[config.mk]
export PLATFORM = ihp-sg13g2
export DESIGN_NAME = pipe_stage_reg
export DESIGN_NICKNAME = d
export VERILOG_FILES = /design/src/rtl/cpu_pkg.sv /design/src/rtl/pipe_stage_slot.sv /design/src/rtl/pipe_stage_reg.sv
export SDC_FILE = /design/constraint.sdc
export NUM_CORES = 1
export LEC_CHECK = 0
export BUFFER_PORTS_ARGS = -buffer_cell sg13g2_buf_2
export CORE_MARGIN = 24
export CORE_UTILIZATION = 30
export CTS_CLUSTER_SIZE = 5
export DETAILED_ROUTE_END_ITERATION = 8
export PLACE_DENSITY = 0.57
export SLEW_MARGIN = 20
export SYNTH_ARGS = -nofsm -noshare
export SYNTH_HDL_FRONTEND = slang
export SYNTH_SLANG_ARGS = --single-unit
[constraint.sdc]
create_clock -name clock -period 1.11 [get_ports clock]
set_input_delay 0.111 -clock clock [delete_from_list [all_inputs] [get_ports clock]]
set_output_delay 0.111 -clock clock [all_outputs]
set_load 0.05 [all_outputs]
[src/rtl/cpu_pkg.sv]
// cpu_pkg: shared types and constants for the CPU pipeline boundary registers.
//   pipe_stage_state_t : occupancy state of a pipe_stage_reg instance
//   PIPE_STALL_CNT_W   : width of the saturating stall counter
//   id_ex_data_t / id_ex_ctrl_t : typical ID/EX payloads; their $bits() set
//   the default DATA_W / CTRL_W of pipe_stage_reg.
package cpu_pkg;

  typedef enum logic [1:0] {
    EMPTY = 2'd0,
    FULL  = 2'd1,
    SKID  = 2'd2
  } pipe_stage_state_t;

  localparam int unsigned PIPE_STALL_CNT_W = 16;

  typedef struct packed {
    logic [31:0] pc;
    logic [31:0] operand;
  } id_ex_data_t;

  typedef struct packed {
    logic [4:0] rd;
    logic [3:0] alu_op;
    logic       mem_rd;
    logic       mem_wr;
    logic       reg_wr;
    logic [3:0] rsvd;
  } id_ex_ctrl_t;

  localparam int unsigned PIPE_DATA_W = $bits(id_ex_data_t);
  localparam int unsigned PIPE_CTRL_W = $bits(id_ex_ctrl_t);

  // Number of valid entries held in a given state.
  function automatic logic [1:0] pipe_occupancy(input pipe_stage_state_t s);
    case (s)
      EMPTY:   return 2'd0;
      FULL:    return 2'd1;
      SKID:    return 2'd2;
      default: return 2'd0;
    endcase
  endfunction

endpackage

[src/rtl/pipe_stage_slot.sv]
// pipe_stage_slot: one valid + payload register entry.
// Ports:
//   clock, reset_n         : rising-edge clock, async active-low reset
//   load                   : capture load_data/load_ctrl and set valid
//   drop                   : clear valid, keep payload
//   clear                  : flush; clear valid and ctrl, and data when
//                            CLEAR_DATA_ON_FLUSH is set (priority over load)
//   load_data, load_ctrl   : payload to capture
//   valid, data, ctrl      : registered entry contents
module pipe_stage_slot #(
  parameter int unsigned DATA_W              = 64,
  parameter int unsigned CTRL_W              = 16,
  parameter bit          CLEAR_DATA_ON_FLUSH = 1'b1
) (
  input  logic              clock,
  input  logic              reset_n,
  input  logic              load,
  input  logic              drop,
  input  logic              clear,
  input  logic [DATA_W-1:0] load_data,
  input  logic [CTRL_W-1:0] load_ctrl,
  output logic              valid,
  output logic [DATA_W-1:0] data,
  output logic [CTRL_W-1:0] ctrl
);

  always_ff @(posedge clock or negedge reset_n) begin
    if (!reset_n) begin
      valid <= 1'b0;
      data  <= '0;
      ctrl  <= '0;
    end else if (clear) begin
      valid <= 1'b0;
      ctrl  <= '0;
      if (CLEAR_DATA_ON_FLUSH) data <= '0;
    end else if (load) begin
      valid <= 1'b1;
      data  <= load_data;
      ctrl  <= load_ctrl;
    end else if (drop) begin
      valid <= 1'b0;
    end
  end

endmodule

[src/rtl/pipe_stage_reg.sv]
// pipe_stage_reg: parametrised pipeline boundary register with valid/ready
// handshake, flush-to-bubble and a saturating stall counter.
// Optional macro PIPE_STAGE_SKID_EN adds a skid entry: in_ready becomes a
// pure register output (no path from out_ready) and occupancy can reach 2.
// Ports:
//   clock, reset_n        : rising-edge clock, async active-low reset
//   in_valid/in_ready     : upstream handshake, in_data/in_ctrl payload
//   flush                 : kill held entries and any incoming beat
//   out_valid/out_ready   : downstream handshake, out_data/out_ctrl payload
//   occupancy             : number of valid entries (0..2)
//   stall_cnt             : saturating count of out_valid && !out_ready cycles
module pipe_stage_reg
  import cpu_pkg::*;
#(
  parameter int unsigned DATA_W              = PIPE_DATA_W,
  parameter int unsigned CTRL_W              = PIPE_CTRL_W,
  parameter bit          CLEAR_DATA_ON_FLUSH = 1'b1
) (
  input  logic                        clock,
  input  logic                        reset_n,
  input  logic                        in_valid,
  output logic                        in_ready,
  input  logic [DATA_W-1:0]           in_data,
  input  logic [CTRL_W-1:0]           in_ctrl,
  input  logic                        flush,
  output logic                        out_valid,
  input  logic                        out_ready,
  output logic [DATA_W-1:0]           out_data,
  output logic [CTRL_W-1:0]           out_ctrl,
  output logic [1:0]                  occupancy,
  output logic [PIPE_STALL_CNT_W-1:0] stall_cnt
);

  pipe_stage_state_t state, state_nxt;

  logic              in_xfer;
  logic              out_xfer;
  logic              main_valid;
  logic              main_load;
  logic              main_drop;
  logic [DATA_W-1:0] main_load_data;
  logic [CTRL_W-1:0] main_load_ctrl;

`ifdef PIPE_STAGE_SKID_EN
  logic              skid_valid;
  logic              skid_load;
  logic              skid_drop;
  logic [DATA_W-1:0] skid_data;
  logic [CTRL_W-1:0] skid_ctrl;
`endif

  assign in_xfer   = in_valid && in_ready;
  assign out_xfer  = main_valid && out_ready;
  assign out_valid = main_valid;

  // State register
  always_ff @(posedge clock or negedge reset_n) begin
    if (!reset_n) state <= EMPTY;
    else          state <= state_nxt;
  end

  // Next-state logic; flush overrides every transition
  always_comb begin
    state_nxt = state;
    if (flush) begin
      state_nxt = EMPTY;
    end else begin
      case (state)
        EMPTY: if (in_xfer) state_nxt = FULL;
        FULL: begin
          if (out_xfer && !in_xfer) state_nxt = EMPTY;
`ifdef PIPE_STAGE_SKID_EN
          else if (in_xfer && !out_xfer) state_nxt = SKID;
`endif
        end
`ifdef PIPE_STAGE_SKID_EN
        SKID: if (out_xfer) state_nxt = FULL;
`endif
        default: state_nxt = EMPTY;
      endcase
    end
  end

  // Output logic: ready and occupancy decoded from the state register
  always_comb begin
`ifdef PIPE_STAGE_SKID_EN
    in_ready = reset_n && (state != SKID);
`else
    in_ready = reset_n && ((state == EMPTY) || out_ready);
`endif
    occupancy = pipe_occupancy(state);
  end

  // Entry controls. In SKID the main entry refills from the skid entry so
  // the older beat always leaves first.
  always_comb begin
    main_load      = in_xfer && ((state == EMPTY) || ((state == FULL) && out_xfer));
    main_drop      = (state == FULL) && out_xfer && !in_xfer;
    main_load_data = in_data;
    main_load_ctrl = in_ctrl;
`ifdef PIPE_STAGE_SKID_EN
    skid_load = (state == FULL) && in_xfer && !out_xfer;
    skid_drop = (state == SKID) && out_xfer;
    if (state == SKID) begin
      main_load      = out_xfer;
      main_load_data = skid_data;
      main_load_ctrl = skid_ctrl;
    end
`endif
  end

  pipe_stage_slot #(
    .DATA_W              (DATA_W),
    .CTRL_W              (CTRL_W),
    .CLEAR_DATA_ON_FLUSH (CLEAR_DATA_ON_FLUSH)
  ) u_main (
    .clock     (clock),
    .reset_n   (reset_n),
    .load      (main_load),
    .drop      (main_drop),
    .clear     (flush),
    .load_data (main_load_data),
    .load_ctrl (main_load_ctrl),
    .valid     (main_valid),
    .data      (out_data),
    .ctrl      (out_ctrl)
  );

`ifdef PIPE_STAGE_SKID_EN
  pipe_stage_slot #(
    .DATA_W              (DATA_W),
    .CTRL_W              (CTRL_W),
    .CLEAR_DATA_ON_FLUSH (CLEAR_DATA_ON_FLUSH)
  ) u_skid (
    .clock     (clock),
    .reset_n   (reset_n),
    .load      (skid_load),
    .drop      (skid_drop),
    .clear     (flush),
    .load_data (in_data),
    .load_ctrl (in_ctrl),
    .valid     (skid_valid),
    .data      (skid_data),
    .ctrl      (skid_ctrl)
  );
`endif

  // Stall instrumentation; only reset clears it
  always_ff @(posedge clock or negedge reset_n) begin
    if (!reset_n) begin
      stall_cnt <= '0;
    end else if (main_valid && !out_ready && (stall_cnt != '1)) begin
      stall_cnt <= stall_cnt + 1'b1;
    end
  end

endmodule
==> results.json, run 1 <==
{
  "die_area_um2": 43100,
  "hold_path_class": "in -> reg",
  "worst_pin_slew_ps": 257,
  "grt-ovfl-total": 0,
  "wire_per_inst_um": 28.3,
  "cts_sinks": 98,
  "syn_avg_cell_area_um2": 17.3,
  "path_class": "reg -> reg",
  "setup_tns_ps": 0,
  "gr-usage-all-layers": 0.0677,
  "row_count": 41,
  "ant_nets": 0,
  "violations": "fanout limit",
  "drv_cap": 0,
  "clk_latency_ps": 300,
  "fin_util": 0.481,
  "drive_above_1_share": 0.313,
  "cp_max_fo": 7,
  "cts_root_buf": "buf_8",
  "clock_skew_ps": 5.34,
  "antenna_found_initial": 0,
  "numCtsBuffers": 17,
  "pre_cts_slack_ps": -22.6,
  "yosysSeqAreaShare": 0.629,
  "timing.final.crit_share": 0.939,
  "p_total_mw": 9.76,
  "antenna_cells": 0,
  "fill_cells": 1435,
  "htree_levels": 4,
  "start_util": 0.309,
  "portBuffers": 183,
  "syn2layout_area_growth_pct": 55.6,
  "vias": 4144,
  "cts_tree": "done",
  "final_hold_viol_count": 0,
  "fin_ws_ps": 68.2,
  "max_clock_freq_mhz": 960,
  "min_period_ps": 1040,
  "max-vdd-ir-drop_mv": 15.0,
  "first_pass_iters": 4,
  "taps": 0,
  "synth_fp_nets": 527,
  "critPathCaptureType": "flop",
  "required_ps": 1290,
  "synth_area_um2": 7630,
  "dr.first_iter.drc_count": 200,
  "die_height_um": 207,
  "fin_hold_ws_ps": 11.1,
  "clock_path_buffers": 2,
  "hpwl_mm": 16.7,
  "synth_cell_type_count": 22,
  "ys_ff_latch": 98,
  "synthCells": 442,
  "fanout_violations": 1,
  "ys.warnings.count": 1,
  "totalWireLength_mm": 22.0,
  "die_w_um": 207,
  "critical_path_arrival_ps": 1220,
  "slew_headroom": 0.898,
  "leakagePower_nw": 893,
  "clk_pin_slew_ps": 30,
  "nets": 849,
  "powerDensity_nw_per_um2": 822,
  "slew_violations": 0,
  "viasPerCell": 5.33,
  "gp_congestion": 0.563,
  "grt_first_pass_wirelength_mm": 32.3,
  "num_io_pins": 185,
  "drc": 0,
  "core_um2": 24700,
  "rsz0062_at_grt": "yes",
  "outcome": "complete, but fails checks",
  "setup-violations-final": 0,
  "grt_max_degree": 17,
  "synth_flop_cell": "dfrbpq_1",
  "grt_pass1_vias": 4413,
  "start_kind": "flop"
}
==> final cells by class <==
| class | instances | area [um2] | area share |
|---|---|---|---|
| Clock buffer | 18 | 757 | 0.0637 |
| Multi-Input combinational cell | 304 | 2570 | 0.216 |
| Tie cell | 1 | 7.26 | 0.000611 |
| Timing Repair Buffer | 333 | 3600 | 0.303 |
| Inverter | 9 | 49.0 | 0.00412 |
| Sequential cell | 98 | 4830 | 0.406 |
| Clock inverter | 14 | 76.2 | 0.00642 |
==> worst max-delay path, cell delays in order (launching register included) <==
cell and delay, ps:
dfrbpq_2 190, nand4_1 170, buf_2 140, nor2_2 140, nand4_1 150, xnor2_1 120
==> cell usage after synthesis (2+ instances only) <==
library cell	count	area [um2]
a21oi_1	89	807
and4_1	2	29.0
nand4_1	6	65.3
nor3_1	2	18.1
o21ai_1	5	45.4
nand3_1	6	54.4
nor2_1	3	21.8
inv_1	9	49.0
and2_1	6	54.4
dfrbpq_1	98	4800
xnor2_1	5	72.6
or2_2	3	32.7
buf_1	30	218
nor2b_1	2	18.1
nand2_1	167	1210
mux2_1	3	54.4
==> kinds of logic after synthesis <==
family | count (synthesis) | share of synthesized area
xor gates and xnor gates | 5 | 0.00951
DFF | 98 | 0.629
other | 1 | 0.000951
muxes | 3 | 0.00713
buffers and inverters | 39 | 0.0350
and+or+nand+nor | 201 | 0.205
AOI/OAI and AO/OA | 95 | 0.113
==> layer usage <==
metal   track usage  vias up  wire [um]
Metal5            0        -          0
Metal4            0        0        276
Metal3        0.106       50       9530
Metal2        0.171     1912      12200
Metal1            -     2182          -
==> metrics by stage <==
stage	instance area, um2	instances
after floorplan	7660	442
after global placement	9700	662
after detailed placement	9700	662
after CTS	11800	773
after global routing	11900	777
final	11900	777
==> flip-flops by register name, indices dropped and copies added, names as in the netlist <==
signal        cells
u_main.valid      1
u_main.data      64
state             1
u_main.ctrl      16
stall_cnt        16
==> power by group <==
part / internal, mW / switching [mW] / total, mW
Clock: 2.21 / 1.12 / 3.33
Combinational: 0.499 / 0.764 / 1.26
Sequential: 5.07 / 0.0961 / 5.17
==> placed cells by master, fill, tap and decap left out, types with 14 or more instances in the layout <==
| cell | synthesis | final |
|---|---|---|
| a21oi_1 | 89 | 89 |
| buf_1 | 30 | 50 |
| buf_16 | 0 | 16 |
| buf_2 | 0 | 195 |
| dfrbpq_1 | 98 | 84 |
| dfrbpq_2 | 0 | 14 |
| dlygate4sd3_1 | 0 | 79 |
| inv_1 | 9 | 23 |
| nand2_1 | 167 | 167 |
==> timing repair <==
item                                    4_1_cts  5_1_grt
setup buffers                                 0        4
endpoints found under the hold margin        79        0
gates resized for setup                       0        9
endpoints found under the setup margin        0       34
hold buffers                                 79        0
==> worst paths after layout <==
path | cells past startpoint | to | startpoint | slack, ps
worst max-delay path | 5 | stall_cnt[8]$_DFFE_PN0P_ | stall_cnt[1]$_DFFE_PN0P_ | 70
worst max register to register | 5 | stall_cnt[8]$_DFFE_PN0P_ | stall_cnt[1]$_DFFE_PN0P_ | 70
max in group asynchronous | 4 | u_main.data[47]$_DFFE_PN0P_ | reset_n | 320
worst min register to register | 2 | u_main.data[56]$_DFFE_PN0P_ | u_main.data[56]$_DFFE_PN0P_ | 290
worst min-delay path | 3 | u_main.ctrl[8]$_DFFE_PN0P_ | in_ctrl[8] | 10
min in group asynchronous | 2 | u_main.valid$_DFFE_PN0P_ | reset_n | 190
(Power assumes the default switching activity.)
==> inputs of run 2 (changes only) <==
--- a/config.mk
+++ b/config.mk
@@ -7,10 +7,11 @@
 export LEC_CHECK = 0
 export BUFFER_PORTS_ARGS = -buffer_cell sg13g2_buf_2
 export CORE_MARGIN = 24
-export CORE_UTILIZATION = 30
+export CORE_UTILIZATION = 45
 export CTS_CLUSTER_SIZE = 5
 export DETAILED_ROUTE_END_ITERATION = 8
-export PLACE_DENSITY = 0.57
+export MAX_ROUTING_LAYER = Metal4
+export PLACE_DENSITY = 0.81
 export SLEW_MARGIN = 20
 export SYNTH_ARGS = -nofsm -noshare
 export SYNTH_HDL_FRONTEND = slang
==> run 2 against run 1 <==
Effect of this change:
- the flow still finishes with violations (fanout limit)
- cell area fell by 3.0%
- sequential power about the same
- sequential cell count unchanged
- via count is 6.4% higher
- sequential share of layout area grew 1.3 points
- routed wire length up 4.6%
- non-clock buffer count grew 3
- combinational power hardly changed
- register-to-register slack is essentially flat
- maximum frequency barely moved
- critical path depth did not move
==> results.json, run 2 (synthesis results as in run 1) <==
{
  "fin_hold_ws_ps": 37.7,
  "outcome": "complete, but fails checks",
  "powerDensity_nw_per_um2": 735,
  "fin_util": 0.710,
  "rsz0062_at_grt": "no",
  "antenna_found_initial": 0,
  "clk_latency_ps": 340,
  "core_um2": 16200,
  "setup-violations-final": 0,
  "cp_max_fo": 6,
  "row_count": 33,
  "totalWireLength_mm": 23.0,
  "taps": 0,
  "critical_path_arrival_ps": 1260,
  "drc": 0,
  "clock_path_buffers": 2,
  "numCtsBuffers": 17,
  "clock_skew_ps": 7.40,
  "regMostFlops": "u_main.data",
  "max_clock_freq_mhz": 960,
  "whs_path_depth": 3,
  "critPathCaptureType": "flop",
  "min_to": "u_main.valid$_DFFE_PN0P_",
  "first_pass_iters": 5,
  "worst_pin_slew_ps": 256,
  "final_common_cell": "buf_2",
  "grt_first_pass_wirelength_mm": 34.3,
  "start_kind": "flop",
  "hpwl_mm": 16.4,
  "grt_max_degree": 17,
  "slew_violations": 0,
  "placed_cells": 665,
  "slew_headroom": 0.898,
  "final_hold_viol_count": 0,
  "gp_congestion": 0.728,
  "syn2layout_area_growth_pct": 50.9,
  "start_util": 0.470,
  "r2r_end": "stall_cnt[3]$_DFFE_PN0P_",
  "clk_pin_slew_ps": 40,
  "pre_cts_slack_ps": -16.8,
  "reg_top3": "u_main.data: 64 flops, stall_cnt: 16 flops, u_main.ctrl: 16 flops",
  "regArea_um2": 4830,
  "die_w_um": 178,
  "multiInputGateArea_um2": 2570,
  "reg2reg_depth": 5,
  "fin_cells": 780,
  "vias": 4409,
  "portBuffers": 183,
  "die_height_um": 178,
  "min_period_ps": 1040,
  "leakagePower_nw": 396,
  "htree_levels": 4,
  "violations": "fanout limit",
  "fin_ws_ps": 67.9,
  "ant_nets": 0,
  "die_area_um2": 31800,
  "num_io_pins": 185,
  "max-vdd-ir-drop_mv": 11.1,
  "antenna_cells": 0,
  "hold_path_class": "in -> reg",
  "dr.first_iter.drc_count": 334,
  "timing.final.crit_share": 0.939,
  "viasPerCell": 5.65,
  "gr-usage-all-layers": 0.136,
  "cts_tree": "done",
  "cts_sinks": 98,
  "wire_per_inst_um": 29.5,
  "largest_reg_flops": 64,
  "drv_cap": 0,
  "drive_above_1_share": 0.306,
  "grt_pass1_vias": 4534,
  "timing.rr.start": "stall_cnt[0]$_DFFE_PN0P_",
  "rrSetupSlack_ps": 70,
  "required_ps": 1330,
  "fanout_violations": 1,
  "grt-ovfl-total": 0,
  "path_class": "reg -> reg",
  "min-delay-start": "out_ready",
  "cts_root_buf": "buf_4",
  "nets": 852,
  "final_cell_mix": "buf_2, nand2_1, a21oi_1, dfrbpq_1, dlygate4sd3_1",
  "fill_cells": 695
}
-- run 2: cell types whose count changed in the layout (fill, tap and decap cells not counted) --
| cell | change |
|---|---|
| buf_16 | -16 |
| nand2_2 | +1 |
| a21oi_2 | +1 |
| dfrbpq_2 | +1 |
| buf_8 | +14 |
| a21oi_1 | -1 |
| buf_1 | +7 |
| dlygate4sd3_1 | +2 |
| nor3_2 | -1 |
| dfrbpq_1 | -1 |
| nand2_1 | -1 |
| buf_2 | -1 |
| buf_4 | -3 |
| nor3_1 | +1 |
-- run 2: worst max path at each step --
stage                              from                           to  slack [ps]  cells after the start
2_1_floorplan  stall_cnt[1]$_DFFE_PN0P_    stall_cnt[14]$_DFFE_PN0P_         -50                      4
3_3_place_gp                    reset_n  u_main.data[12]$_DFFE_PN0P_          60                      7
3_5_place_dp                    reset_n   u_main.data[9]$_DFFE_PN0P_         -20                      7
4_1_cts        u_main.valid$_DFFE_PN0P_   u_main.data[9]$_DFFE_PN0P_           6                      6
5_1_grt        stall_cnt[1]$_DFFE_PN0P_     stall_cnt[8]$_DFFE_PN0P_           4                      5
6_report       stall_cnt[0]$_DFFE_PN0P_     stall_cnt[3]$_DFFE_PN0P_          70                      5
-- run 2: critical path: stages (launching register included) --
cell and delay (ps):
dfrbpq_2 210, nand3b_1 130, buf_1 160, nor3_1 190
o21ai_1 100, mux2_1 140
-- run 2: power by group --
group | switching, mW | internal (mW)
Combinational | 0.767 | 0.494
Clock | 0.893 | 1.14
Sequential | 0.108 | 5.07
Total | 1.77 | 6.70
-- run 2: cell type report --
cell class              instances  share of cell area
clock buffers                  18              0.0347
clock inverters                14             0.00662
inverters                       9             0.00425
multi-input cells             304               0.223
flip-flops and latches         98               0.419
tie cells                       1            0.000630
repair buffers                336               0.312
-- run 2: layer usage --
metal | vias up | part of all wire | global-route usage | routed length, um
Metal5 | - | 0 | - | 0
Metal4 | 0 | 0.036 | 0.00314 | 837
Metal3 | 145 | 0.41 | 0.139 | 9370
Metal2 | 2068 | 0.56 | 0.265 | 12800
Metal1 | 2196 | - | - | -
-- run 2: repair_timing --
item	4_1_cts	5_1_grt
setup buffers	0	2
hold buffers	81	0
endpoints found under the setup margin	0	55
endpoints found under the hold margin	80	0
gates resized for setup	0	7
-- run 2: per-stage QoR --
step	setup TNS, ps	area [um2]	power [mW]
after global routing	0	11500	8.74
after global placement	0	9680	6.25
final	0	11500	8.46
after CTS	0	11500	8.47
after floorplan	-83.0	7660	5.80
after detailed placement	-41.4	9680	6.28
==> inputs of run 3 (changes only) <==
--- a/config.mk
+++ b/config.mk
@@ -7,11 +7,12 @@
 export LEC_CHECK = 0
 export BUFFER_PORTS_ARGS = -buffer_cell sg13g2_buf_2
 export CORE_MARGIN = 24
-export CORE_UTILIZATION = 45
+export CORE_UTILIZATION = 35
 export CTS_CLUSTER_SIZE = 5
 export DETAILED_ROUTE_END_ITERATION = 8
 export MAX_ROUTING_LAYER = Metal4
-export PLACE_DENSITY = 0.81
+export PLACE_DENSITY = 0.65
+export REMOVE_ABC_BUFFERS = 1
 export SLEW_MARGIN = 20
 export SYNTH_ARGS = -nofsm -noshare
 export SYNTH_HDL_FRONTEND = slang
==> run 3 against run 2 <==
Effect of this change:
- final cell count is 1.8% higher
- power grew 14%
- register-to-register slack barely moved
- cell area is 3.8% higher
- core utilization is 15 points lower
- global-route usage decreased by 3.2 points
- the run still ends with fanout limit unresolved
- critical path depth unchanged
- combinational power is 4% higher
- clock power grew 60%
- highest routed layer unchanged
==> results.json, run 3 (synthesis results as in run 1) <==
{
  "outcome": "complete, but fails checks",
  "violations": "fanout limit",
  "antenna_found_initial": 0,
  "min_to": "u_main.data[35]$_DFFE_PN0P_",
  "drc": 0,
  "taps": 0,
  "final_common_cell": "buf_2",
  "clk_pin_slew_ps": 30,
  "worst_pin_slew_ps": 231,
  "rrSetupSlack_ps": 50,
  "gp_congestion": 0.752,
  "nets": 867,
  "regMostFlops": "u_main.data",
  "first_pass_iters": 4,
  "die_height_um": 196,
  "max_clock_freq_mhz": 948,
  "clock_path_buffers": 2,
  "clockPowerShare": 0.335,
  "slew_headroom": 0.908,
  "grt_pass1_vias": 4468,
  "start_kind": "flop",
  "timing.rr.start": "u_main.valid$_DFFE_PN0P_",
  "cp_max_fo": 5,
  "seqPwrFrac": 0.529,
  "path_cells": "nand3b_1 -> nor4_2 -> buf_2 -> nand3_1 -> mux2_1",
  "largest_reg_flops": 64,
  "swShare": 0.198,
  "fanout_violations": 1,
  "reg_top3": "u_main.data: 64 flops, stall_cnt: 16 flops, u_main.ctrl: 16 flops",
  "wl_metal3_mm": 9.51,
  "core_um2": 21200,
  "path_class": "reg -> reg",
  "critPathCaptureType": "flop",
  "p_sw_mw": 1.92,
  "crit_slowest_cell": "dfrbpq_1",
  "htree_levels": 4,
  "vias": 4127,
  "slew_violations": 0,
  "hold_path_class": "in -> reg",
  "min_period_ps": 1060,
  "drive_above_1_share": 0.290,
  "max-vdd-ir-drop_mv": 9.37,
  "leakagePower_nw": 671,
  "wire_per_inst_um": 27.1,
  "timing.final.crit_share": 0.951,
  "cts_sinks": 98,
  "final_cell_mix": "buf_2, nand2_1, dfrbpq_1, a21oi_1, dlygate4sd3_1",
  "grt_max_degree": 17,
  "grt-ovfl-total": 0,
  "required_ps": 1280,
  "drv_cap": 0,
  "powerDensity_nw_per_um2": 811,
  "placed_area_um2": 9810,
  "reg2reg_depth": 5,
  "dr.first_iter.drc_count": 122,
  "cts_root_buf": "buf_8",
  "fin_cells": 794,
  "pwr-share-comb": 0.135,
  "numCtsBuffers": 17,
  "wirelength_metal2_mm": 11.9,
  "grt_first_pass_wirelength_mm": 32.5,
  "ant_nets": 0,
  "portBuffers": 183,
  "multiInputGateArea_um2": 2560,
  "metal4WireLength_um": 146,
  "min-delay-start": "in_data[35]",
  "die_area_um2": 38300,
  "viasPerCell": 5.20,
  "clk_latency_ps": 290,
  "power.internal_mw": 7.77,
  "die_w_um": 196,
  "final_hold_viol_count": 0,
  "totalWireLength_mm": 21.5,
  "hpwl_mm": 16.8,
  "whs_path_depth": 3,
  "cts_tree": "done",
  "syn2layout_area_growth_pct": 56.6,
  "start_util": 0.361,
  "regArea_um2": 4800,
  "rsz0062_at_grt": "no",
  "critPathMaxStageDelay_ps": 200,
  "gr-usage-all-layers": 0.104,
  "clock_skew_ps": 1.87,
  "r2r_end": "stall_cnt[14]$_DFFE_PN0P_",
  "placed_cells": 682,
  "row_count": 38,
  "design_area_um2": 12000,
  "fill_cells": 1143,
  "critical_path_arrival_ps": 1230,
  "setup-violations-final": 0,
  "antenna_cells": 0,
  "num_io_pins": 185
}
==> run 3: cell types whose count changed in the layout (fill, tap and decap cells not counted), sizes merged <==
cell / delta
buf: +17
dlygate4sd3: -3
==> run 3: worst max-delay path: cells and delay by family, from the launching register on <==
| family | cells | cell delay (ps) |
|---|---|---|
| buffers and inverters | 1 | 130 |
| DFF | 1 | 200 |
| muxes | 1 | 170 |
| and+or+nand+nor | 3 | 450 |
==> run 3: how the worst max path moves through the flow <==
stage,depth (start not counted),end,slack [ps],start
floorplan,4,u_main.ctrl[0]$_DFFE_PN0P_,-1290,u_main.valid$_DFFE_PN0P_
CTS,5,u_main.data[56]$_DFFE_PN0P_,20,state[0]$_DFFE_PN0P_
global placement,5,u_main.data[37]$_DFFE_PN0P_,-4,reset_n
finish,5,stall_cnt[14]$_DFFE_PN0P_,50,u_main.valid$_DFFE_PN0P_
detailed placement,5,u_main.data[37]$_DFFE_PN0P_,-60,reset_n
global route,5,stall_cnt[14]$_DFFE_PN0P_,0.9,stall_cnt[2]$_DFFE_PN0P_
==> run 3: per-stage QoR <==
stage / hold WS [ps] / total power, mW / util / TNS [ps] / worst slack (ps)
global placement: 280 / 6.28 / 0.463 / -25.6 / -3.84
detailed placement: 286 / 6.31 / 0.463 / -444 / -56.6
finish: 12.1 / 9.69 / 0.565 / 0 / 54.8
CTS: 1.48 / 9.76 / 0.562 / 0 / 15.7
global route: 7.61 / 10.0 / 0.565 / 0 / 0.906
floorplan: 164 / 5.76 / - / -105240 / -1290
==> run 3: metal layers <==
| metal | track usage | part of all wire |
|---|---|---|
| Metal5 | - | 0 |
| Metal4 | 0 | 0.0068 |
| Metal3 | 0.119 | 0.44 |
| Metal2 | 0.188 | 0.55 |
==> run 3: power by group through the flow <==
stage / logic, mW / registers, mW / clock network, mW
floorplan: 0.226 / 5.54 / 0
global placement: 1.12 / 5.16 / 0
detailed placement: 1.14 / 5.17 / 0
CTS: 1.31 / 5.13 / 3.32
global route: 1.41 / 5.14 / 3.45
finish: 1.31 / 5.13 / 3.25
==> run 3: repair_timing <==
action / in CTS / in global routing
setup buffers: 0 / 3
hold buffers: 77 / 1
resized for setup: 0 / 9
hold endpoints to repair: 77 / 1
endpoints found under the setup margin: 0 / 43
==> run 3: final cells by class <==
type,count,share of cell area
clock buffers,17,0.0627
clock inverters,14,0.00638
inverters,9,0.00410
multi-input cells,304,0.215
flip-flops and latches,98,0.402
tie cells,1,0.000607
repair buffers,351,0.310
